==> src/rtl/flush_sequencer_pkg.sv <==
// ============================================================================
// Module      : flush_sequencer_pkg
// Description : Shared types and the sequence-number age comparison used by
//               the flush sequencer and ROB-side logic.
// Revision    : 1.0 - initial release
// ============================================================================
`default_nettype none

package flush_sequencer_pkg;

    localparam int unsigned SQN_W = 6;
    localparam int unsigned PC_W  = 32;
    localparam int unsigned CNT_W = 4;
    localparam int unsigned FCNT_W = 32;

    typedef logic [SQN_W-1:0] SqN_t;

    typedef struct packed {
        logic            valid;
        SqN_t            sqN;
        logic [PC_W-1:0] pc;
    } FlushReq_t;

    typedef enum logic [0:0] {
        ST_IDLE    = 1'b0,
        ST_RECOVER = 1'b1
    } flush_state_e;

    // a is older than b when the wrapped difference a-b is negative.
    // Equal sequence numbers are not older.
    function automatic logic sqn_older(input SqN_t a, input SqN_t b);
        SqN_t diff;
        diff = a - b;
        return diff[SQN_W-1];
    endfunction

endpackage

`default_nettype wire

==> src/rtl/flush_sequencer_oldest_select.sv <==
// ============================================================================
// Module      : flush_sequencer_oldest_select
// Description : Combinational NUM_SRC-way oldest-request selector. Picks the
//               valid request with the oldest sqN; ties go to lowest index.
// Revision    : 1.0 - initial release
// ============================================================================
`default_nettype none

module flush_sequencer_oldest_select
    import flush_sequencer_pkg::*;
#(
    parameter  int unsigned NUM_SRC = 3,
    localparam int unsigned IDX_W   = (NUM_SRC > 1) ? $clog2(NUM_SRC) : 1
) (
    input  logic [NUM_SRC-1:0]       i_req_valid,
    input  logic [NUM_SRC*SQN_W-1:0] i_req_sqn,
    input  logic [NUM_SRC*PC_W-1:0]  i_req_pc,
    output logic                     o_win_valid,
    output logic [IDX_W-1:0]         o_win_idx,
    output logic [SQN_W-1:0]         o_win_sqn,
    output logic [PC_W-1:0]          o_win_pc
);

    FlushReq_t w_req [NUM_SRC];

    // Unpack the flat request buses into per-source records
    generate
        for (genvar g = 0; g < NUM_SRC; g++) begin : g_unpack
            assign w_req[g].valid = i_req_valid[g];
            assign w_req[g].sqN   = i_req_sqn[g*SQN_W +: SQN_W];
            assign w_req[g].pc    = i_req_pc[g*PC_W +: PC_W];
        end
    endgenerate

    // Scan from index 0 upward; a later source only replaces the current
    // best when strictly older, so ties stay with the lower index.
    always_comb begin
        o_win_valid = 1'b0;
        o_win_idx   = '0;
        o_win_sqn   = '0;
        o_win_pc    = '0;
        for (int i = 0; i < NUM_SRC; i++) begin
            if (w_req[i].valid && (!o_win_valid || sqn_older(w_req[i].sqN, o_win_sqn))) begin
                o_win_valid = 1'b1;
                o_win_idx   = IDX_W'(i);
                o_win_sqn   = w_req[i].sqN;
                o_win_pc    = w_req[i].pc;
            end
        end
    end

endmodule

`default_nettype wire

==> src/rtl/flush_sequencer.sv <==
// ============================================================================
// Module      : flush_sequencer
// Description : Arbitrates flush requests, emits a one-cycle invalidate and
//               redirect pulse for the oldest accepted request, and holds a
//               rename-stall recovery window that older requests may preempt.
// Revision    : 1.0 - initial release
// ============================================================================
`default_nettype none

module flush_sequencer
    import flush_sequencer_pkg::*;
#(
    parameter int unsigned NUM_SRC        = 3,
    parameter int unsigned RECOVER_CYCLES = 4
) (
    input  logic                     clk,
    input  logic                     rst,
    input  logic [NUM_SRC-1:0]       IN_reqValid,
    input  logic [NUM_SRC*SQN_W-1:0] IN_reqSqN,
    input  logic [NUM_SRC*PC_W-1:0]  IN_reqPC,
    output logic                     OUT_invalidate,
    output logic [SQN_W-1:0]         OUT_invalidateSqN,
    output logic                     OUT_redirect,
    output logic [PC_W-1:0]          OUT_redirectPC,
    output logic                     OUT_stall,
    output logic [FCNT_W-1:0]        OUT_flushCount
);

    localparam int unsigned IDX_W = (NUM_SRC > 1) ? $clog2(NUM_SRC) : 1;
    localparam logic [CNT_W-1:0] C_RECOVER_LOAD = CNT_W'(RECOVER_CYCLES);

    flush_state_e      state_q,      state_d;
    logic [CNT_W-1:0]  cnt_q,        cnt_d;
    SqN_t              active_sqn_q, active_sqn_d;
    logic              pulse_q,      pulse_d;
    SqN_t              inv_sqn_q,    inv_sqn_d;
    logic [PC_W-1:0]   redir_pc_q,   redir_pc_d;
    logic [FCNT_W-1:0] flush_count_q, flush_count_d;

    logic              win_valid;
    logic [IDX_W-1:0]  win_idx;
    SqN_t              win_sqn;
    logic [PC_W-1:0]   win_pc;
    logic              accept;

    flush_sequencer_oldest_select #(
        .NUM_SRC (NUM_SRC)
    ) u_oldest_select (
        .i_req_valid (IN_reqValid),
        .i_req_sqn   (IN_reqSqN),
        .i_req_pc    (IN_reqPC),
        .o_win_valid (win_valid),
        .o_win_idx   (win_idx),
        .o_win_sqn   (win_sqn),
        .o_win_pc    (win_pc)
    );

    // Next-state: accept from IDLE, preempt only with a strictly older
    // request, otherwise count the recovery window down to IDLE.
    always_comb begin
        state_d       = state_q;
        cnt_d         = cnt_q;
        active_sqn_d  = active_sqn_q;
        pulse_d       = 1'b0;
        inv_sqn_d     = inv_sqn_q;
        redir_pc_d    = redir_pc_q;
        flush_count_d = flush_count_q;

        accept = win_valid &&
                 ((state_q == ST_IDLE) || sqn_older(win_sqn, active_sqn_q));

        if (accept) begin
            state_d       = ST_RECOVER;
            cnt_d         = C_RECOVER_LOAD;
            active_sqn_d  = win_sqn;
            pulse_d       = 1'b1;
            inv_sqn_d     = win_sqn;
            redir_pc_d    = win_pc;
            flush_count_d = flush_count_q + 32'd1;
        end else if (state_q == ST_RECOVER) begin
            if (cnt_q <= 4'd1) begin
                state_d = ST_IDLE;
                cnt_d   = '0;
            end else begin
                cnt_d = cnt_q - 4'd1;
            end
        end
    end

    // State, window and output registers; reset drops any pending pulse.
    always_ff @(posedge clk or posedge rst) begin
        if (rst) begin
            state_q       <= ST_IDLE;
            cnt_q         <= '0;
            active_sqn_q  <= '0;
            pulse_q       <= 1'b0;
            inv_sqn_q     <= '0;
            redir_pc_q    <= '0;
            flush_count_q <= '0;
        end else begin
            state_q       <= state_d;
            cnt_q         <= cnt_d;
            active_sqn_q  <= active_sqn_d;
            pulse_q       <= pulse_d;
            inv_sqn_q     <= inv_sqn_d;
            redir_pc_q    <= redir_pc_d;
            flush_count_q <= flush_count_d;
        end
    end

    // The selector's index must always name the source it reported.
    always_ff @(posedge clk) begin
        if (!rst && win_valid) begin
            assert (IN_reqPC[win_idx*PC_W +: PC_W] == win_pc);
        end
    end

    assign OUT_invalidate    = pulse_q;
    assign OUT_redirect      = pulse_q;
    assign OUT_invalidateSqN = inv_sqn_q;
    assign OUT_redirectPC    = redir_pc_q;
    assign OUT_stall         = (state_q == ST_RECOVER);
    assign OUT_flushCount    = flush_count_q;

endmodule

`default_nettype wire

==> config.mk <==
export PLATFORM = asap7
export DESIGN_NAME = flush_sequencer
export DESIGN_NICKNAME = d
export VERILOG_FILES = /design/src/rtl/flush_sequencer_pkg.sv /design/src/rtl/flush_sequencer_oldest_select.sv /design/src/rtl/flush_sequencer.sv
export SDC_FILE = /design/constraint.sdc
export NUM_CORES = 1
export LEC_CHECK = 0
export ABC_AREA = 0
export BUFFER_PORTS_ARGS = -buffer_cell BUFx2_ASAP7_75t_R
export CAP_MARGIN = 20
export CORE_MARGIN = 1.5
export CORE_UTILIZATION = 57
export CORNER = WC
export DETAILED_ROUTE_END_ITERATION = 7
export PLACE_DENSITY = 0.88
export SLEW_MARGIN = 20
export SYNTH_ARGS = -nofsm -noshare
export SYNTH_HDL_FRONTEND = slang
export SYNTH_SLANG_ARGS = --single-unit
==> constraint.sdc <==
# times in ps, capacitances in fF
create_clock -name clk -period 1738 [get_ports clk]
set_input_delay 434.5 -clock clk [delete_from_list [all_inputs] [get_ports clk]]
set_output_delay 434.5 -clock clk [all_outputs]
set_load 1 [all_outputs]
==> asap7_excerpts/config.mk <==
# From asap7/config.mk (excerpt)
# The design's config.mk overrides what is set with ?=.
export DONT_USE_CELLS          = *x1p*_ASAP7* *xp*_ASAP7*
export DONT_USE_CELLS          += SDF* ICG*
export IO_PLACER_H             ?= M4
export IO_PLACER_V             ?= M5
export MIN_ROUTING_LAYER       ?= M2
export MIN_CLK_ROUTING_LAYER   ?= M4
export MAX_ROUTING_LAYER       ?= M7
==> asap7_excerpts/tech.lef <==
# From asap7/lef/asap7_tech_1x_201209.lef (excerpt)
LAYER M2
  TYPE ROUTING ;
  DIRECTION HORIZONTAL ;
  WIDTH 0.018 ;
  PITCH 0.045 0.036 ;
END M2
LAYER M3
  TYPE ROUTING ;
  DIRECTION VERTICAL ;
  PITCH 0.036 ;
  WIDTH 0.018 ;
END M3
LAYER M4
  TYPE ROUTING ;
  DIRECTION HORIZONTAL ;
  PITCH 0.048 ;
  WIDTH 0.024 ;
END M4
LAYER M5
  TYPE ROUTING ;
  DIRECTION VERTICAL ;
  PITCH 0.048 ;
  WIDTH 0.024 ;
END M5
LAYER M6
  TYPE ROUTING ;
  DIRECTION HORIZONTAL ;
  PITCH 0.064 ;
  WIDTH 0.032 ;
END M6
LAYER M7
  TYPE ROUTING ;
  DIRECTION VERTICAL ;
  PITCH 0.064 ;
  WIDTH 0.032 ;
  TYPE ROUTING ;
  DIRECTION VERTICAL ;
END M7
# From asap7/lef/asap7sc7p5t_28_R_1x_220121a.lef (excerpt)
SITE asap7sc7p5t
  CLASS CORE ;
  SIZE 0.054 BY 0.270 ;
END asap7sc7p5t
==> asap7_excerpts/setRC.tcl <==
# From asap7/setRC.tcl (excerpt)
# Resistance in kohm and capacitance in fF, per um of wire. Final timing uses extracted values instead.
set_layer_rc -layer M2 -resistance 4.62311E-02 -capacitance 1.84542E-01
set_layer_rc -layer M3 -resistance 3.63251E-02 -capacitance 1.53955E-01
set_layer_rc -layer M4 -resistance 2.03083E-02 -capacitance 1.89434E-01
set_layer_rc -layer M5 -resistance 1.93005E-02 -capacitance 1.71593E-01
set_layer_rc -layer M6 -resistance 1.18619E-02 -capacitance 1.76146E-01
set_layer_rc -layer M7 -resistance 1.25311E-02 -capacitance 1.47030E-01
set_wire_rc -signal -resistance 3.23151E-02 -capacitance 1.73323E-01
set_wire_rc -clock -resistance 5.13971E-02 -capacitance 1.44549E-01
==> asap7_excerpts/cells.lib <==
/* Parts of the Liberty data used for synthesis and timing (excerpt, values as in the source).
   Cells: for some kinds of gate, the type with the most instances after synthesis of the first run.
   Some cells of the worst setup path after synthesis of the first run are included. Some of that
   path's arcs have their delay table, with only the index points near the path's slews and loads.
   Where several tables fit an arc's edges, the slowest sets its delay; tables that set no delay on
   this path are left out. The other tables are samples, cut to their first index points. Units and
   nominal conditions, the same in each file, are given once. Everything else is left out. */
/* asap7/lib/NLDM/asap7sc7p5t_AO_RVT_SS_nldm_211120.lib.gz */
library (asap7sc7p5t_AO_RVT_SS_nldm_211120) {
  delay_model : table_lookup;
  capacitive_load_unit (1,ff);
  leakage_power_unit : "1pW";
  time_unit : "1ps";
  voltage_unit : "1V";
  nom_temperature : 100;
  nom_voltage : 0.63;
  operating_conditions (PVT_0P63V_100C) {
    process : 1;
    temperature : 100;
    voltage : 0.63;
  }
  lu_table_template (delay_template_7x7_x1) {
    variable_1 : input_net_transition;
    variable_2 : total_output_net_capacitance;
  }
  power_lut_template (power_template_7x7_x1) {
    variable_1 : input_transition_time;
    variable_2 : total_output_net_capacitance;
  }
  cell (AO21x1_ASAP7_75t_R) {
    area : 0.08748;
    leakage_power () {
      value : 1595.57;
    }
    pin (Y) {
      direction : output;
      function : "(A1 * A2) + (B)";
      internal_power () {
        related_pin : "B";
        when : "(!A1 * !A2)";
        rise_power (power_template_7x7_x1) {
          index_1 ("5, 10, 20");
          index_2 ("0.72, 1.44");
          values ( \
            "0.0825674, 0.085276", \
            "0.0801757, 0.0829891", \
            "0.0757783, 0.0782676" \
          );
        }
      }
    }
    pin (A1) {
      direction : input;
      capacitance : 0.514506;
    }
    pin (A2) {
      direction : input;
      capacitance : 0.528252;
    }
    pin (B) {
      direction : input;
      capacitance : 0.529141;
    }
  }
  cell (AO21x2_ASAP7_75t_R) {
    area : 0.10206;
    pin (Y) {
      direction : output;
      function : "(A1 * A2) + (B)";
      timing () {
        related_pin : "A2";
        timing_sense : positive_unate;
        timing_type : combinational;
        cell_fall (delay_template_7x7_x1) {
          index_1 ("20, 40, 80, 160");
          index_2 ("2.88, 5.76");
          values ( \
            "45.1128, 53.8023", \
            "51.2929, 59.7023", \
            "61.8239, 70.7593", \
            "75.7756, 84.945" \
          );
        }
      }
    }
    pin (A1) {
      direction : input;
      capacitance : 0.514953;
    }
    pin (A2) {
      direction : input;
      capacitance : 0.529686;
    }
    pin (B) {
      direction : input;
      capacitance : 0.530288;
    }
  }
}
/* asap7/lib/NLDM/asap7sc7p5t_INVBUF_RVT_SS_nldm_220122.lib.gz */
library (asap7sc7p5t_INVBUF_RVT_SS_nldm_211120) {
  lu_table_template (delay_template_7x7_x1) {
    variable_1 : input_net_transition;
    variable_2 : total_output_net_capacitance;
  }
  cell (INVx1_ASAP7_75t_R) {
    area : 0.04374;
    leakage_power () {
      value : 707.158;
    }
    pin (Y) {
      direction : output;
      function : "!A";
      timing () {
        related_pin : "A";
        timing_sense : negative_unate;
        timing_type : combinational;
        cell_fall (delay_template_7x7_x1) {
          index_1 ("5, 10");
          index_2 ("0.72, 1.44");
          values ( \
            "8.10077, 11.6397", \
            "10.0385, 13.475" \
          );
        }
      }
    }
    pin (A) {
      direction : input;
      capacitance : 0.578766;
    }
  }
}
/* asap7/lib/NLDM/asap7sc7p5t_OA_RVT_SS_nldm_211120.lib.gz */
library (asap7sc7p5t_OA_RVT_SS_nldm_211120) {
  lu_table_template (delay_template_7x7_x1) {
    variable_1 : input_net_transition;
    variable_2 : total_output_net_capacitance;
  }
  cell (OA211x2_ASAP7_75t_R) {
    area : 0.11664;
    pin (Y) {
      direction : output;
      function : "(A1 * B * C) + (A2 * B * C)";
      timing () {
        related_pin : "B";
        timing_sense : positive_unate;
        timing_type : combinational;
        when : "(A1 * A2 * C)";
        cell_fall (delay_template_7x7_x1) {
          index_1 ("20, 40");
          index_2 ("1.44, 2.88");
          values ( \
            "57.5715, 63.7942", \
            "64.5959, 70.8144" \
          );
        }
      }
    }
    pin (A1) {
      direction : input;
      capacitance : 0.452518;
    }
    pin (A2) {
      direction : input;
      capacitance : 0.481403;
    }
    pin (B) {
      direction : input;
      capacitance : 0.364942;
    }
    pin (C) {
      direction : input;
      capacitance : 0.375156;
    }
  }
}
/* asap7/lib/NLDM/asap7sc7p5t_SEQ_RVT_SS_nldm_220123.lib */
library (asap7sc7p5t_SEQ_RVT_SS_nldm_220123) {
  power_lut_template (passive_power_template_7x1) {
    variable_1 : input_transition_time;
  }
  cell (DFFASRHQNx1_ASAP7_75t_R) {
    area : 0.37908;
    leakage_power () {
      value : 4004.39;
    }
    pin (QN) {
      direction : output;
      function : "IQN";
    }
    pin (CLK) {
      direction : input;
      capacitance : 0.433982;
      internal_power () {
        when : "(!D * !RESETN * !SETN * !QN)";
        rise_power (passive_power_template_7x1) {
          index_1 ("5, 10, 20");
          values ( \
            "0.212268, 0.210696, 0.208206" \
          );
        }
      }
    }
    pin (D) {
      direction : input;
      capacitance : 0.527811;
    }
    pin (RESETN) {
      direction : input;
      capacitance : 0.704025;
    }
    pin (SETN) {
      direction : input;
      capacitance : 1.02641;
    }
    ff (IQN,IQNN) {
      clear : "!SETN";
      clocked_on : "CLK";
      next_state : "!D";
      preset : "!RESETN";
    }
  }
}
/* asap7/lib/NLDM/asap7sc7p5t_SIMPLE_RVT_SS_nldm_211120.lib.gz */
library (asap7sc7p5t_SIMPLE_RVT_SS_nldm_211120) {
  lu_table_template (delay_template_7x7_x1) {
    variable_1 : input_net_transition;
    variable_2 : total_output_net_capacitance;
  }
  cell (AND4x2_ASAP7_75t_R) {
    area : 0.11664;
    pin (Y) {
      direction : output;
      function : "(A * B * C * D)";
      timing () {
        related_pin : "C";
        timing_sense : positive_unate;
        timing_type : combinational;
        cell_fall (delay_template_7x7_x1) {
          index_1 ("20, 40");
          index_2 ("1.44, 2.88, 5.76");
          values ( \
            "31.6477, 36.1303, 43.8777", \
            "38.8305, 43.335, 51.0817" \
          );
        }
      }
    }
    pin (A) {
      direction : input;
      capacitance : 0.551918;
    }
    pin (B) {
      direction : input;
      capacitance : 0.510145;
    }
    pin (C) {
      direction : input;
      capacitance : 0.506516;
    }
    pin (D) {
      direction : input;
      capacitance : 0.524189;
    }
  }
  cell (OR4x1_ASAP7_75t_R) {
    area : 0.10206;
    pin (Y) {
      direction : output;
      function : "(A) + (B) + (C) + (D)";
      timing () {
        related_pin : "C";
        timing_sense : positive_unate;
        timing_type : combinational;
        cell_fall (delay_template_7x7_x1) {
          index_1 ("20, 40, 80");
          index_2 ("0.72, 1.44, 2.88");
          values ( \
            "58.7006, 65.0076, 75.1061", \
            "62.1578, 68.4598, 78.5703", \
            "68.5641, 74.97, 85.1382" \
          );
        }
      }
    }
    pin (A) {
      direction : input;
      capacitance : 0.553988;
    }
    pin (B) {
      direction : input;
      capacitance : 0.50988;
    }
    pin (C) {
      direction : input;
      capacitance : 0.505853;
    }
    pin (D) {
      direction : input;
      capacitance : 0.524946;
    }
  }
  cell (XNOR2x1_ASAP7_75t_R) {
    area : 0.17496;
    pin (Y) {
      direction : output;
      function : "(A * B) + (!A * !B)";
      timing () {
        related_pin : "B";
        timing_sense : positive_unate;
        timing_type : combinational;
        when : "A";
        cell_rise (delay_template_7x7_x1) {
          index_1 ("10, 20, 40");
          index_2 ("0.72, 1.44, 2.88");
          values ( \
            "29.1746, 32.4205, 38.011", \
            "31.7014, 34.9456, 40.5336", \
            "36.5161, 39.725, 45.3417" \
          );
        }
      }
    }
    pin (A) {
      direction : input;
      capacitance : 1.3931;
    }
    pin (B) {
      direction : input;
      capacitance : 1.40192;
    }
  }
}
Word-level counts from Yosys, hierarchy flattened
Index checks and enable logic that the tools add are counted.

Register bits: 76. Bits of input ports: 119. Logic and storage cells: 38. Output and inout port bits: 73.

Multiplexer cells: 16. Reduce and logical (&&, ||, !) cells: 9. Bitwise gates (word level): 1. Order comparisons: 1. $add $sub $neg: 5.

Operators with widths (number): $mux 32 (3); $add 32x1->32 const B (1); $mux 6 (3); $sub 6x6->6 (3); $mux 4 (3); $mux 1 (7); $le 4x1->1 const B (1); $sub 4x1->4 const B (1); $logic_and 1x1->1 (3); $logic_or 1x1->1 (3); $logic_not 1->1 (2); $reduce_bool 2->1 (1); $not 1->1 (1).

Longest topological paths before layout
Gate-level depths: netlist of the first run.

Depth in word-level cells: 13. Mapped depth: 20. Mapped depth without buffers: 17.

Hierarchy
Synthesis of the first run repeated with hierarchy kept, for this count alone.

Cell total of the unflattened synthesis: 1120. Area total of the unflattened synthesis: 134.880 um2.

By module, submodules not included: flush_sequencer_oldest_select (seq. area each 0.000 um2, cells each 769, times used 1, area each 82.129 um2); flush_sequencer (seq. area each 28.810 um2, cells each 351, times used 1, area each 52.750 um2).

Worst setup path before layout of the first run
OpenSTA, ideal clock, no wires.

Path kind: input -> register. Start: input IN_reqSqN[1]. End: register flush_count_q[4], in the netlist OUT_flushCount[4]. Slack: 413.9 ps. Library setup time: 39.4 ps. Required time: 1698.6 ps. Arrival time: 1284.6 ps. Cell stages on the path: 17. Buffers on the path: 0. Path through: INVx1 > AO222x2 > OR3x1 > AND4x2 > OR4x1 > AO33x2 > AO211x2 > AND3x2 > OR4x1 > OA211x2 > AO211x2 > OA211x2 > XNOR2x1 > AO21x2 > INVx3 > AND5x2 > XNOR2x1.

Longest elaborated chain between the ends: 12. Elaborated cells on any way between the ends: 15. Those cells by class: 3 x add/sub; 5 x mux; 7 x reduce/logical.

RTL lines: start, declared (line flush_sequencer.sv:19) `input logic [NUM_SRC*SQN_W-1:0] IN_reqSqN,`; $mux 6 * (line flush_sequencer_oldest_select.sv:43) `if (w_req[i].valid && (!o_win_valid || sqn_older(w_req[i].sqN, o_win_sqn))) begin`; $sub 6x6->6 (line flush_sequencer_pkg.sv:33) `diff = a - b;`; $logic_or 1x1->1 (line flush_sequencer_oldest_select.sv:43); $logic_and 1x1->1 (line flush_sequencer_oldest_select.sv:43); $mux 6 / $mux 1 (equally long branches) (line flush_sequencer_oldest_select.sv:43); $sub 6x6->6 / $logic_not 1->1 (equally long branches) (line flush_sequencer_pkg.sv:33, flush_sequencer_oldest_select.sv:43); $logic_or 1x1->1 (line flush_sequencer_oldest_select.sv:43); $logic_and 1x1->1 (line flush_sequencer_oldest_select.sv:43); $mux 6 (line flush_sequencer_oldest_select.sv:43); $sub 6x6->6 (line flush_sequencer_pkg.sv:33); $logic_or 1x1->1 (line flush_sequencer.sv:70) `((state_q == ST_IDLE) || sqn_older(win_sqn, active_sqn_q));`; $logic_and 1x1->1 * (line flush_sequencer.sv:69) `accept = win_valid &&`; end signal, assigned (line flush_sequencer.sv:107) `flush_count_q <= flush_count_d;`; end, declared (line flush_sequencer.sv:38) `logic [FCNT_W-1:0] flush_count_q, flush_count_d;`.

Mark *: on every way between the ends. The rest lies on a longest branch, timed or not. A chain may end at the register's enable or synchronous reset.

Worst setup path in the final report of the first run
Start: input IN_reqValid[0]. End: register inv_sqn_q[0], in the netlist OUT_invalidateSqN[0].

Longest elaborated chain between the ends: 12. Elaborated cells on any way between the ends: 17. Those cells by class: 3 x add/sub; 6 x mux; 8 x reduce/logical.

RTL lines: start, declared (line flush_sequencer.sv:18) `input logic [NUM_SRC-1:0] IN_reqValid,`; $mux 6 / $mux 1 (equally long branches) (line flush_sequencer_oldest_select.sv:43); $sub 6x6->6 / $logic_not 1->1 (equally long branches) (line flush_sequencer_pkg.sv:33, flush_sequencer_oldest_select.sv:43); $logic_or 1x1->1 (line flush_sequencer_oldest_select.sv:43); $logic_and 1x1->1 (line flush_sequencer_oldest_select.sv:43); $mux 6 / $mux 1 (equally long branches) (line flush_sequencer_oldest_select.sv:43); $sub 6x6->6 / $logic_not 1->1 (equally long branches) (line flush_sequencer_pkg.sv:33, flush_sequencer_oldest_select.sv:43); $logic_or 1x1->1 (line flush_sequencer_oldest_select.sv:43); $logic_and 1x1->1 (line flush_sequencer_oldest_select.sv:43); $mux 6 (line flush_sequencer_oldest_select.sv:43); $sub 6x6->6 (line flush_sequencer_pkg.sv:33); $logic_or 1x1->1 (line flush_sequencer.sv:70); $logic_and 1x1->1 (line flush_sequencer.sv:69); end signal, assigned (line flush_sequencer.sv:105) `inv_sqn_q <= inv_sqn_d;`; end, declared (line flush_sequencer.sv:36) `SqN_t inv_sqn_q, inv_sqn_d;`.

Several ways; a longest one is shown, not always the timed one.

Cells and area after synthesis of the first run, for the excerpt's cell types
Cells by type: INVx1 (number 90, area 3.937 um2); DFFASRHQNx1 (number 76, area 28.810 um2); AO21x1 (number 71, area 6.211 um2); OA211x2 (number 36, area 4.199 um2); OR4x1 (number 23, area 2.347 um2); AO21x2 (number 11, area 1.123 um2); XNOR2x1 (number 8, area 1.400 um2); AND4x2 (number 1, area 0.117 um2); types not in the excerpt (32) (number 258, area 27.542 um2); all cells (number 574, area 75.685 um2).

Slew, load and delay along the worst setup path after synthesis of the first run
OpenSTA, ideal clock, no wires.

Path kind: input -> register. Input arrival: 434.5 ps.

Arcs: INVx1 (timing arc A to Y, edge in and out rise to fall, slew at the input 0.0 ps, fanout 2, output load 1.06 fF, cell delay 7.9 ps, arrival at the output 442.4 ps); AO222x2 (timing arc A1 to Y, edge in and out fall to fall, slew at the input 12.6 ps, fanout 2, output load 1.78 fF, cell delay 68.1 ps, arrival at the output 510.4 ps); OR3x1 (timing arc A to Y, edge in and out fall to fall, slew at the input 27.3 ps, fanout 4, output load 2.52 fF, cell delay 57.6 ps, arrival at the output 568.0 ps); AND4x2 (timing arc C to Y, edge in and out fall to fall, slew at the input 36.5 ps, fanout 8, output load 3.98 fF, cell delay 45.0 ps, arrival at the output 613.0 ps); OR4x1 (timing arc C to Y, edge in and out fall to fall, slew at the input 26.2 ps, fanout 4, output load 2.29 fF, cell delay 72.1 ps, arrival at the output 685.1 ps); AO33x2 (timing arc A2 to Y, edge in and out fall to fall, slew at the input 38.7 ps, fanout 1, output load 0.77 fF, cell delay 65.9 ps, arrival at the output 751.0 ps); AO211x2 (timing arc B to Y, edge in and out fall to fall, slew at the input 21.3 ps, fanout 4, output load 3.29 fF, cell delay 46.2 ps, arrival at the output 797.2 ps); AND3x2 (timing arc A to Y, edge in and out fall to fall, slew at the input 25.9 ps, fanout 6, output load 2.98 fF, cell delay 36.3 ps, arrival at the output 833.5 ps); OR4x1 (timing arc D to Y, edge in and out fall to fall, slew at the input 21.1 ps, fanout 3, output load 1.37 fF, cell delay 65.6 ps, arrival at the output 899.1 ps); OA211x2 (timing arc B to Y, edge in and out fall to fall, slew at the input 29.4 ps, fanout 2, output load 1.61 fF, cell delay 61.6 ps, arrival at the output 960.7 ps); AO211x2 (timing arc C to Y, edge in and out fall to fall, slew at the input 25.4 ps, fanout 1, output load 0.37 fF, cell delay 35.8 ps, arrival at the output 996.4 ps); OA211x2 (timing arc C to Y, edge in and out fall to fall, slew at the input 11.7 ps, fanout 1, output load 1.39 fF, cell delay 57.2 ps, arrival at the output 1053.7 ps); XNOR2x1 (timing arc A to Y, edge in and out fall to fall, slew at the input 24.3 ps, fanout 5, output load 3.89 fF, cell delay 46.7 ps, arrival at the output 1100.4 ps); AO21x2 (timing arc A2 to Y, edge in and out fall to fall, slew at the input 45.8 ps, fanout 5, output load 3.60 fF, cell delay 55.0 ps, arrival at the output 1155.3 ps); INVx3 (timing arc A to Y, edge in and out fall to rise, slew at the input 29.4 ps, fanout 10, output load 6.26 fF, cell delay 27.2 ps, arrival at the output 1182.6 ps); AND5x2 (timing arc E to Y, edge in and out rise to rise, slew at the input 36.1 ps, fanout 2, output load 2.35 fF, cell delay 68.3 ps, arrival at the output 1250.8 ps); XNOR2x1 (timing arc B to Y, edge in and out rise to rise, slew at the input 32.3 ps, fanout 1, output load 0.53 fF, cell delay 33.8 ps, arrival at the output 1284.6 ps).

Arrival time: 1284.6 ps. Required time: 1698.6 ps. Slack: 413.9 ps.

==> results of run 1 <==
-- synthesized netlist by cell type --
cell	count	share of area [%]
OR2x2	44	5.1
TIEHIx1	1	0.058
AOI211x1	4	0.92
BUFx6f	2	0.39
AOI22x1	2	0.39
OR4x1	23	3.1
AND4x2	1	0.15
BUFx2	22	2.1
AO21x2	11	1.5
AND3x1	45	5.2
XNOR2x1	8	1.8
NOR2x1	10	1.2
INVx3	1	0.096
DFFASRHQNx1	76	38
AND4x1	6	0.81
OR3x1	12	1.4
AND5x1	2	0.31
OAI21x1	2	0.31
XNOR2x2	20	4.2
AO31x2	5	1.5
AOI21x1	5	0.77
OA31x2	2	0.58
BUFx3	6	0.69
INVx1	90	5.2
OA211x2	36	5.5
AND5x2	1	0.39
NAND3x1	3	0.64
AO222x2	1	0.23
INVx2	1	0.077
AO211x2	4	1.2
AND2x2	11	1.3
OA21x2	14	1.9
AO22x1	1	0.17
AO32x1	3	0.46
OR5x1	10	1.5
NAND2x1	12	1.4
AO21x1	71	8.2
AO33x2	3	0.58
AND3x2	2	0.27
NOR3x1	1	0.21
-- through the flow --
stage | instances | instance area (um2) | util (%) | total power, mW | hold slack [ps]
after detailed placement | 903 | 93.9 | 72.0 | 0.209 | 86.6
after global placement | 901 | 93.5 | 71.7 | 0.206 | 85.3
final | 919 | 95.9 | 73.5 | 0.238 | 85.8
after floorplan | 649 | 79.0 | - | 0.184 | 81.4
after CTS | 919 | 95.9 | 73.5 | 0.239 | 86.6
after global routing | 919 | 95.9 | 73.5 | 0.248 | 88.9
-- critical path: stages --
cell and delay, ps:
BUFx2 34, BUFx2 111, AND4x2 110, OR4x1 50, AO33x2 53, AO211x2 47
AND3x2 58, OR3x1 111, AOI211x1 66, AO211x2 45, OA211x2 58, XNOR2x1 43
AO21x2 107, INVx3 102, OA211x2 98, AO21x1 36
-- worst paths after layout --
| kind | end | slack [ps] | cells past startpoint | start |
|---|---|---|---|---|
| max reg2reg | OUT_invalidateSqN[0]$_DFFE_PP0P_ | 1009 | 9 | OUT_invalidateSqN[2]$_DFFE_PP0P_ |
| max in group asynchronous | OUT_redirectPC[16]$_DFFE_PP0P_ | 1164 | 4 | rst |
| min | cnt_q[3]$_DFFE_PP0P_ | 86 | 1 | cnt_q[3]$_DFFE_PP0P_ |
| min in group asynchronous | OUT_flushCount[29]$_DFFE_PP0P_ | 375 | 2 | rst |
| min reg2reg | cnt_q[3]$_DFFE_PP0P_ | 86 | 1 | cnt_q[3]$_DFFE_PP0P_ |
| max | OUT_invalidateSqN[0]$_DFFE_PP0P_ | 242 | 16 | IN_reqValid[0] |
-- cells by family (layout without fill, tap and decap cells) --
logic type,count (synthesis),count (layout),synth area share (%)
simple gates,183,183,22.9
compound gates,164,164,24.3
buf+inv,122,308,8.57
flops,76,76,38.1
xor+xnor,28,28,6.09
other cells,1,76,0.0578
-- flip-flops by register name (all words and copies together), names as in the netlist --
signal and cells:
OUT_flushCount 32, OUT_invalidate 1, OUT_invalidateSqN 6, OUT_redirectPC 32, OUT_stall 1, cnt_q 4
-- layout make-up --
| cell class | instances | area [um2] |
|---|---|---|
| inverter | 92 | 4.10 |
| tie | 76 | 3.32 |
| sequential | 76 | 28.8 |
| multi-input combinational | 375 | 40.3 |
| tap | 84 | 2.45 |
| clock inverter | 3 | 0.277 |
| clock buffer | 13 | 1.74 |
| timing repair buffer | 200 | 14.8 |
| fill | 703 | 34.6 |
-- per-layer routing --
metal,vias to the layer above,global-route usage (%),part of all wire (%)
M7,-,0,0
M6,0,0,0
M5,0,4.00,5.5
M4,124,3.05,12
M3,557,22.2,49
M2,3528,23.6,34
M1,2424,-,-
-- power breakdown --
group	switching, mW	internal, mW
Combinational	0.0657	0.0693
Sequential	0.00906	0.0635
Clock	0.0143	0.0156
Total	0.0890	0.148
==> reports/summary.txt, run 1 <==
Setup bufs post-CTS: 0
Die height: 14.5 um
Commonest non-fill, non-tap cell in the layout: BUFx2
Setup TNS: 0 ps
Die area: 211 um2
Routed vias/inst: 7.22
Synth Instances: 574
Core area: 130 um2
Routability cong.: 0.579
Via count: 6,633
Number of detailed-routing iterations run before antenna repair: 4
Arr. time, crit path: 1581 ps
DRC viols: 0
Dpl ws: 152 ps
WS Path Type: in2reg
Avg Cell Area, Syn: 0.132 um2
Fmax: 0.668 GHz
Most frequent cells in the layout: 198 x BUFx2, 89 x INVx1, 76 x DFFASRHQNx1, 76 x TIEHIx1, 71 x AO21x1
Final setup viols: 0
Slew HR: 33.5%
Hold Vio Cnt, Final: 0
M2 WL: 647 um
Clock Skew: 6.39 ps
Wire length on M3: 943 um
Ports: 192
Pleak: 944 nW
Drt wl/cell: 2.10 um
MaxCap Viol Count: 0
Antenna Nets Post-Route: 0
Resize count post-CTS: 0
Dpl hpwl: 1520 um
N_diodes: 0
Final WS setup: 242 ps
Worst setup SP type: input port
Share of cells above drive strength 1: 44.8%
Global-route wire length before repair: 3010 um
Final nets: 949
Yosys reg bits: 76
Tmin final: 1496 ps
Clk slew on worst S/H paths: 35 ps
Post-Syn Area: 75.7 um2
Vias in the first global route: 6,255
CTS Buffer Depth: 2
Ys Warns: 1
Endpoint class of the critical path: flip-flop
Max-slew violations: 0
Setup repair after global routing missed its margin: false
WL M4: 229 um
CTS sink cnt: 76
# rows: 42
CTS H-tree lvls: 3
Detailed Route Iter0 Violations: 196
Status: completed
Total congestion overflow: 0
Die width: 14.5 um
Initial Util: 58.0%
Worst hold-check path type: reg2reg
Maximum vdd drop: 0.00116 V
Total track usage: 10.8%
Buffers on Ports: 191
CTS Buf Count: 9
CTS tree: built
Post-synthesis sequential area ratio: 38.1%
Largest net degree at the start of global routing: 47
Root Driver: BUFx4
CP max FO: 46
Worst-Margin Slew: 213 ps
Layout area overhead: 26.7%
Tcrit/Tclk final: 86.1%
Synth unique cells: 40
Worst Path Required: 1822 ps
Clock Latency Late Sink: 93 ps
Cts hold-fix bufs: 0
DRT Wirelength: 1930 um
Pwr dens: 2490 nW/um2
Power figures use the tool's default switching activity.
==> run 2, diff against run 1 <==
--- a/config.mk
+++ b/config.mk
@@ -13,6 +13,7 @@
 export CORNER = WC
 export DETAILED_ROUTE_END_ITERATION = 7
 export PLACE_DENSITY = 0.88
+export REMOVE_ABC_BUFFERS = 1
 export SLEW_MARGIN = 20
 export SYNTH_ARGS = -nofsm -noshare
 export SYNTH_HDL_FRONTEND = slang
==> run 2 against run 1 <==
  * Fmax is 0.22% higher
  * Non-clock buffer count is 3 lower
  * Flip-flop and latch count stayed put
  * Power is 1.5% lower
  * Clock power is 9.7% lower
  * Die area stayed put
  * Clock skew is 0.55 ps higher
  * Critical path depth is 2 higher
  * Register-to-register slack better by 5 ps
  * Design area is 0.79% lower
  * Worst setup slack better by 3.2 ps
  * Sequential share of layout area is 0.24 points higher
==> reports/summary.txt, run 2 (same netlist as run 1, synthesis figures left out) <==
Pwr dens: 2470 nW/um2
Worst Path Required: 1796 ps
CP startpoint: IN_reqSqN[3]
CTS Buf Count: 9
Routability cong.: 0.560
Final nets: 946
Die width: 14.5 um
Cts hold-fix bufs: 0
Most frequent cells in the layout: 196 x BUFx2, 89 x INVx1, 76 x DFFASRHQNx1, 76 x TIEHIx1, 71 x AO21x1
Clock Skew: 6.94 ps
CTS sink cnt: 76
Reg2reg start: OUT_invalidateSqN[2]$_DFFE_PP0P_
Arr. time, crit path: 1551 ps
N_diodes: 0
Detailed Route Iter0 Violations: 158
Final setup viols: 0
Tmin final: 1493 ps
Slowest stage delay, CP: 131 ps
Core Util, Final: 72.9%
WS Path Type: in2reg
Endpoint class of the critical path: flip-flop
Commonest non-fill, non-tap cell in the layout: BUFx2
Maximum vdd drop: 0.00103 V
Die area: 211 um2
Largest net degree at the start of global routing: 47
Tcrit/Tclk final: 85.9%
Worst setup SP type: input port
WHS: 87.3 ps
CTS Buffer Depth: 2
Resize count post-CTS: 0
Total track usage: 11.2%
Dpl hpwl: 1570 um
CTS tree: built
Ports: 192
Fillers: 656
DRT Wirelength: 1960 um
Hold Crit Start: cnt_q[3]$_DFFE_PP0P_
Crit-path cells: BUFx2, INVx2, AO222x2, OR3x1, AND4x2, OR4x1, AO33x2, AO211x2, NAND3x1, AND3x2, NAND2x1, AO33x2, OA211x2, XNOR2x1, AO21x2, INVx3, AND5x2, XNOR2x1
MaxCap Viol Count: 0
Layout area overhead: 25.7%
Via count: 6,656
Hold Vio Cnt, Final: 0
Worst-Margin Slew: 216 ps
Number of detailed-routing iterations run before antenna repair: 4
Fmax: 0.670 GHz
Die height: 14.5 um
# rows: 42
Setup bufs post-CTS: 0
Clock Latency Late Sink: 95 ps
Total congestion overflow: 0
Global-route wire length before repair: 3100 um
Max-slew violations: 0
CTS H-tree lvls: 3
DRC viols: 0
Worst hold-check path type: reg2reg
Setup TNS: 0 ps
CP max stage cell: AND3x2
Critical path's top delay family: simple AND/OR/NAND/NOR gates
Initial Util: 58.0%
Setup repair after global routing missed its margin: false
WP buf/inv: 3
Vias in the first global route: 6,274
Drt wl/cell: 2.14 um
Antenna Nets Post-Route: 0
Share of cells above drive strength 1: 44.6%
Clk slew on worst S/H paths: 36 ps
Core area: 130 um2
Routed vias/inst: 7.27
Status: completed
Root Driver: BUFx4
Slew HR: 32.6%
Pleak: 928 nW
CP max FO: 46
Buffers on Ports: 191
-- run 2: cell types whose count changed in the layout (fill, tap and decap cells not counted) --
cell | before | now
BUFx3 | 0 | 1
INVx3 | 2 | 6
INVx4 | 2 | 0
BUFx2 | 198 | 196
BUFx10 | 6 | 2
-- run 2: worst register-to-register path: cells and delay by family, from the launching register on --
family	cells	stage delay (ps)
XOR/XNOR	2	85
buffers and inverters	1	100
AND/OR/NAND/NOR	2	160
flip-flops	1	117
AO/OA/AOI/OAI	4	230
-- run 2: worst paths after layout --
kind	slack (ps)	cells after the start	end
max in group asynchronous	1180	3	OUT_flushCount[23]$_DFFE_PP0P_
max reg2reg	1014	9	OUT_flushCount[4]$_DFFE_PP0P_
min	87	1	cnt_q[3]$_DFFE_PP0P_
min in group asynchronous	376	2	OUT_redirectPC[31]$_DFFE_PP0P_
min reg2reg	87	1	cnt_q[3]$_DFFE_PP0P_
max	245	18	OUT_flushCount[4]$_DFFE_PP0P_
-- run 2: cell type report --
cell class	instances	area, um2	share of cell area, %
Multi-Input combinational cell	375	40.3	42.4
Clock buffer	11	1.33	1.39
Sequential cell	76	28.8	30.3
Timing Repair Buffer	197	14.4	15.1
Tap cell	84	2.45	2.58
Clock inverter	5	0.394	0.414
Tie cell	76	3.32	3.49
Inverter	92	4.10	4.31
-- run 2: metrics by stage --
stage | setup slack [ps] | total power, mW | instance area, um2 | instances
finish | 245 | 0.235 | 95.1 | 916
global route | 216 | 0.244 | 95.1 | 916
CTS | 257 | 0.235 | 95.1 | 916
detailed placement | 161 | 0.208 | 93.4 | 900
global placement | 191 | 0.206 | 93.4 | 900
floorplan | 155 | 0.173 | 76.5 | 619
-- run 2: where the power goes --
| part | total (mW) | switching (mW) | internal (mW) | leakage [nW] |
|---|---|---|---|---|
| logic | 0.135 | 0.0653 | 0.0690 | 707 |
| registers | 0.0726 | 0.00897 | 0.0635 | 192 |
| clock network | 0.0269 | 0.0148 | 0.0121 | 29.3 |
-- run 2: per-layer routing --
layer	GRT usage (%)	wire length (um)	part of all wire (%)	vias up
M7	0	0	0	-
M6	0	0	0	0
M5	5.30	144	7.4	0
M4	3.63	243	12	153
M3	22.9	966	49	594
M2	23.1	604	31	3489
M1	-	-	-	2420
==> run 3, diff against run 2 <==
--- a/config.mk
+++ b/config.mk
@@ -6,7 +6,7 @@
 export NUM_CORES = 1
 export LEC_CHECK = 0
 export ABC_AREA = 0
-export BUFFER_PORTS_ARGS = -buffer_cell BUFx2_ASAP7_75t_R
+export BUFFER_PORTS_ARGS = -buffer_cell BUFx4_ASAP7_75t_R
 export CAP_MARGIN = 20
 export CORE_MARGIN = 1.5
 export CORE_UTILIZATION = 57
==> constraint.sdc (replaced) <==
# times in ps, capacitances in fF
create_clock -name clk -period 1890 [get_ports clk]
set_input_delay 472.5 -clock clk [delete_from_list [all_inputs] [get_ports clk]]
set_output_delay 472.5 -clock clk [all_outputs]
set_load 1 [all_outputs]
==> run 3 against run 2 <==
  * Worst setup slack improved by 98 ps
  * Sequential share of layout area shrank 1.8 points
  * Design area grew 6.4%
  * Highest routed layer unchanged
  * Cell count rose by 0.11%
  * First-iteration DRC count is 68% higher
==> reports/summary.txt, run 3 (same netlist as run 1, synthesis figures left out) <==
CTS sink cnt: 76
Vias in the first global route: 6,233
MaxCap Viol Count: 0
Cts hold-fix bufs: 0
Fillers: 651
Placed cell count: 899
Die width: 14.5 um
Worst hold-check path type: reg2reg
Setup bufs post-CTS: 0
M2 WL: 639 um
Global-route wire length before repair: 3150 um
Ports: 192
Dpl ws: 211 ps
Worst-Margin Slew: 210 ps
Via count: 6,593
Detailed Route Iter0 Violations: 265
Slowest stage delay, CP: 107 ps
# rows: 42
Dpl hpwl: 1610 um
Non-filler instance count after layout: 917
Endpoint class of the critical path: flip-flop
CTS H-tree lvls: 3
Final nets: 947
Most frequent cells in the layout: 200 x BUFx4, 89 x INVx1, 76 x DFFASRHQNx1, 76 x TIEHIx1, 71 x AO21x1
Maximum vdd drop: 0.000880 V
DRT Wirelength: 2020 um
Clk slew on worst S/H paths: 35 ps
Worst Path Required: 1952 ps
Final setup viols: 0
Buffers on Ports: 191
WS Path Type: in2reg
Pleak: 1090 nW
Wire length on M3: 1010 um
CP startpoint: IN_reqValid[0]
WL M4: 225 um
Max-slew violations: 0
Largest net degree at the start of global routing: 47
Area occupied by multi-input gates: 40.3 um2
Capture point of the worst path: OUT_flushCount[5]$_DFFE_PP0P_
Routability cong.: 0.567
Reg2Reg Depth: 10
Reg power frac: 28.8%
Pwr dens: 2300 nW/um2
CTS Buffer Depth: 2
Top routing layer in use: M5
Post-route cell area: 101 um2
Reg2reg start: OUT_invalidateSqN[2]$_DFFE_PP0P_
Initial Util: 58.0%
CTS Buf Count: 9
Clock Skew: 6.10 ps
Worst setup SP type: input port
CTS tree: built
Number of detailed-routing iterations run before antenna repair: 4
Resize count post-CTS: 0
Final WS setup: 343 ps
Fmax: 0.646 GHz
DRC viols: 0
Layout area overhead: 33.7%
Psw: 82.6 uW
Clk pwr share: 11.8%
Core area: 130 um2
Internal Power: 149 uW
Setup repair after global routing missed its margin: false
Antenna Nets Post-Route: 0
WHS: 85.7 ps
Die area: 211 um2
FF-to-FF End: OUT_flushCount[5]$_DFFE_PP0P_
Routed vias/inst: 7.19
Total track usage: 11.5%
Final Total Pwr: 233 uW
Switching Share: 35.5%
Combinational cell fraction of total power: 59.5%
Die height: 14.5 um
Share of cells above drive strength 1: 44.7%
Status: completed
Setup TNS: 0 ps
Tcrit/Tclk final: 81.8%
N_diodes: 0
Hold Vio Cnt, Final: 0
Total congestion overflow: 0
CP max stage cell: BUFx2
Crit-path cells: BUFx4, INVx1, AO21x1, OR3x1, AND4x1, OR4x1, AO33x2, AO211x2, AOI21x1, OR3x1, BUFx2, OA21x2, XNOR2x2, XNOR2x1, AO21x2, BUFx2, BUFx6f, OR4x1, XNOR2x1
Placed Instance Area: 98.9 um2
Arr. time, crit path: 1609 ps
Commonest non-fill, non-tap cell in the layout: BUFx4
Register area: 28.8 um2
CP max FO: 42
Slew HR: 34.5%
Root Driver: BUFx4
Clock Latency Late Sink: 93 ps
Tmin final: 1547 ps
Flop-to-flop setup slack: 1211 ps
Core Util, Final: 77.6%
Drt wl/cell: 2.20 um
[run 3: cell types whose count changed in the layout (fill, tap and decap cells not counted)]
cell	previous run	this run
BUFx2	196	4
BUFx4	9	200
BUFx6f	0	2
BUFx8	0	3
INVx3	6	4
INVx5	1	0
[run 3: area by class of cell]
type,count,area share (%)
clock buffers,14,1.83
clock inverters,2,0.144
inverters,92,4.05
multi-input cells,375,39.9
flip-flops and latches,76,28.5
well taps,84,2.42
tie cells,76,3.29
repair buffers,198,19.9
[run 3: power by group through the flow]
stage	Clock, mW	Sequential, mW	Combinational [mW]
6_report	0.0274	0.0671	0.139
5_1_grt	0.0287	0.0678	0.145
4_1_cts	0.0275	0.0669	0.135
3_5_place_dp	0	0.0679	0.135
3_3_place_gp	0	0.0676	0.133
2_1_floorplan	0	0.0666	0.0922
[run 3: worst min-delay path by stage]
stage               depth (start not counted)                    to                  from  slack, ps
floorplan                                   1  cnt_q[3]$_DFFE_PP0P_  cnt_q[3]$_DFFE_PP0P_         82
global placement                            1  cnt_q[3]$_DFFE_PP0P_  cnt_q[3]$_DFFE_PP0P_         85
detailed placement                          1  cnt_q[3]$_DFFE_PP0P_  cnt_q[3]$_DFFE_PP0P_         87
CTS                                         1  cnt_q[3]$_DFFE_PP0P_  cnt_q[3]$_DFFE_PP0P_         86
global route                                1  cnt_q[3]$_DFFE_PP0P_  cnt_q[3]$_DFFE_PP0P_         90
finish                                      1  cnt_q[3]$_DFFE_PP0P_  cnt_q[3]$_DFFE_PP0P_         86
[run 3: worst max-delay path: cells and delay by family]
kind	cells	cell delay (ps)
compound gates	6	330
xor+xnor	3	126
buf+inv	5	352
simple gates	5	320
[run 3: layer usage]
layer / GRT usage (%) / vias up
M7: 0 / -
M6: 0 / 0
M5: 5.70 / 0
M4: 3.07 / 138
M3: 23.6 / 554
M2: 24.0 / 3483
M1: - / 2418
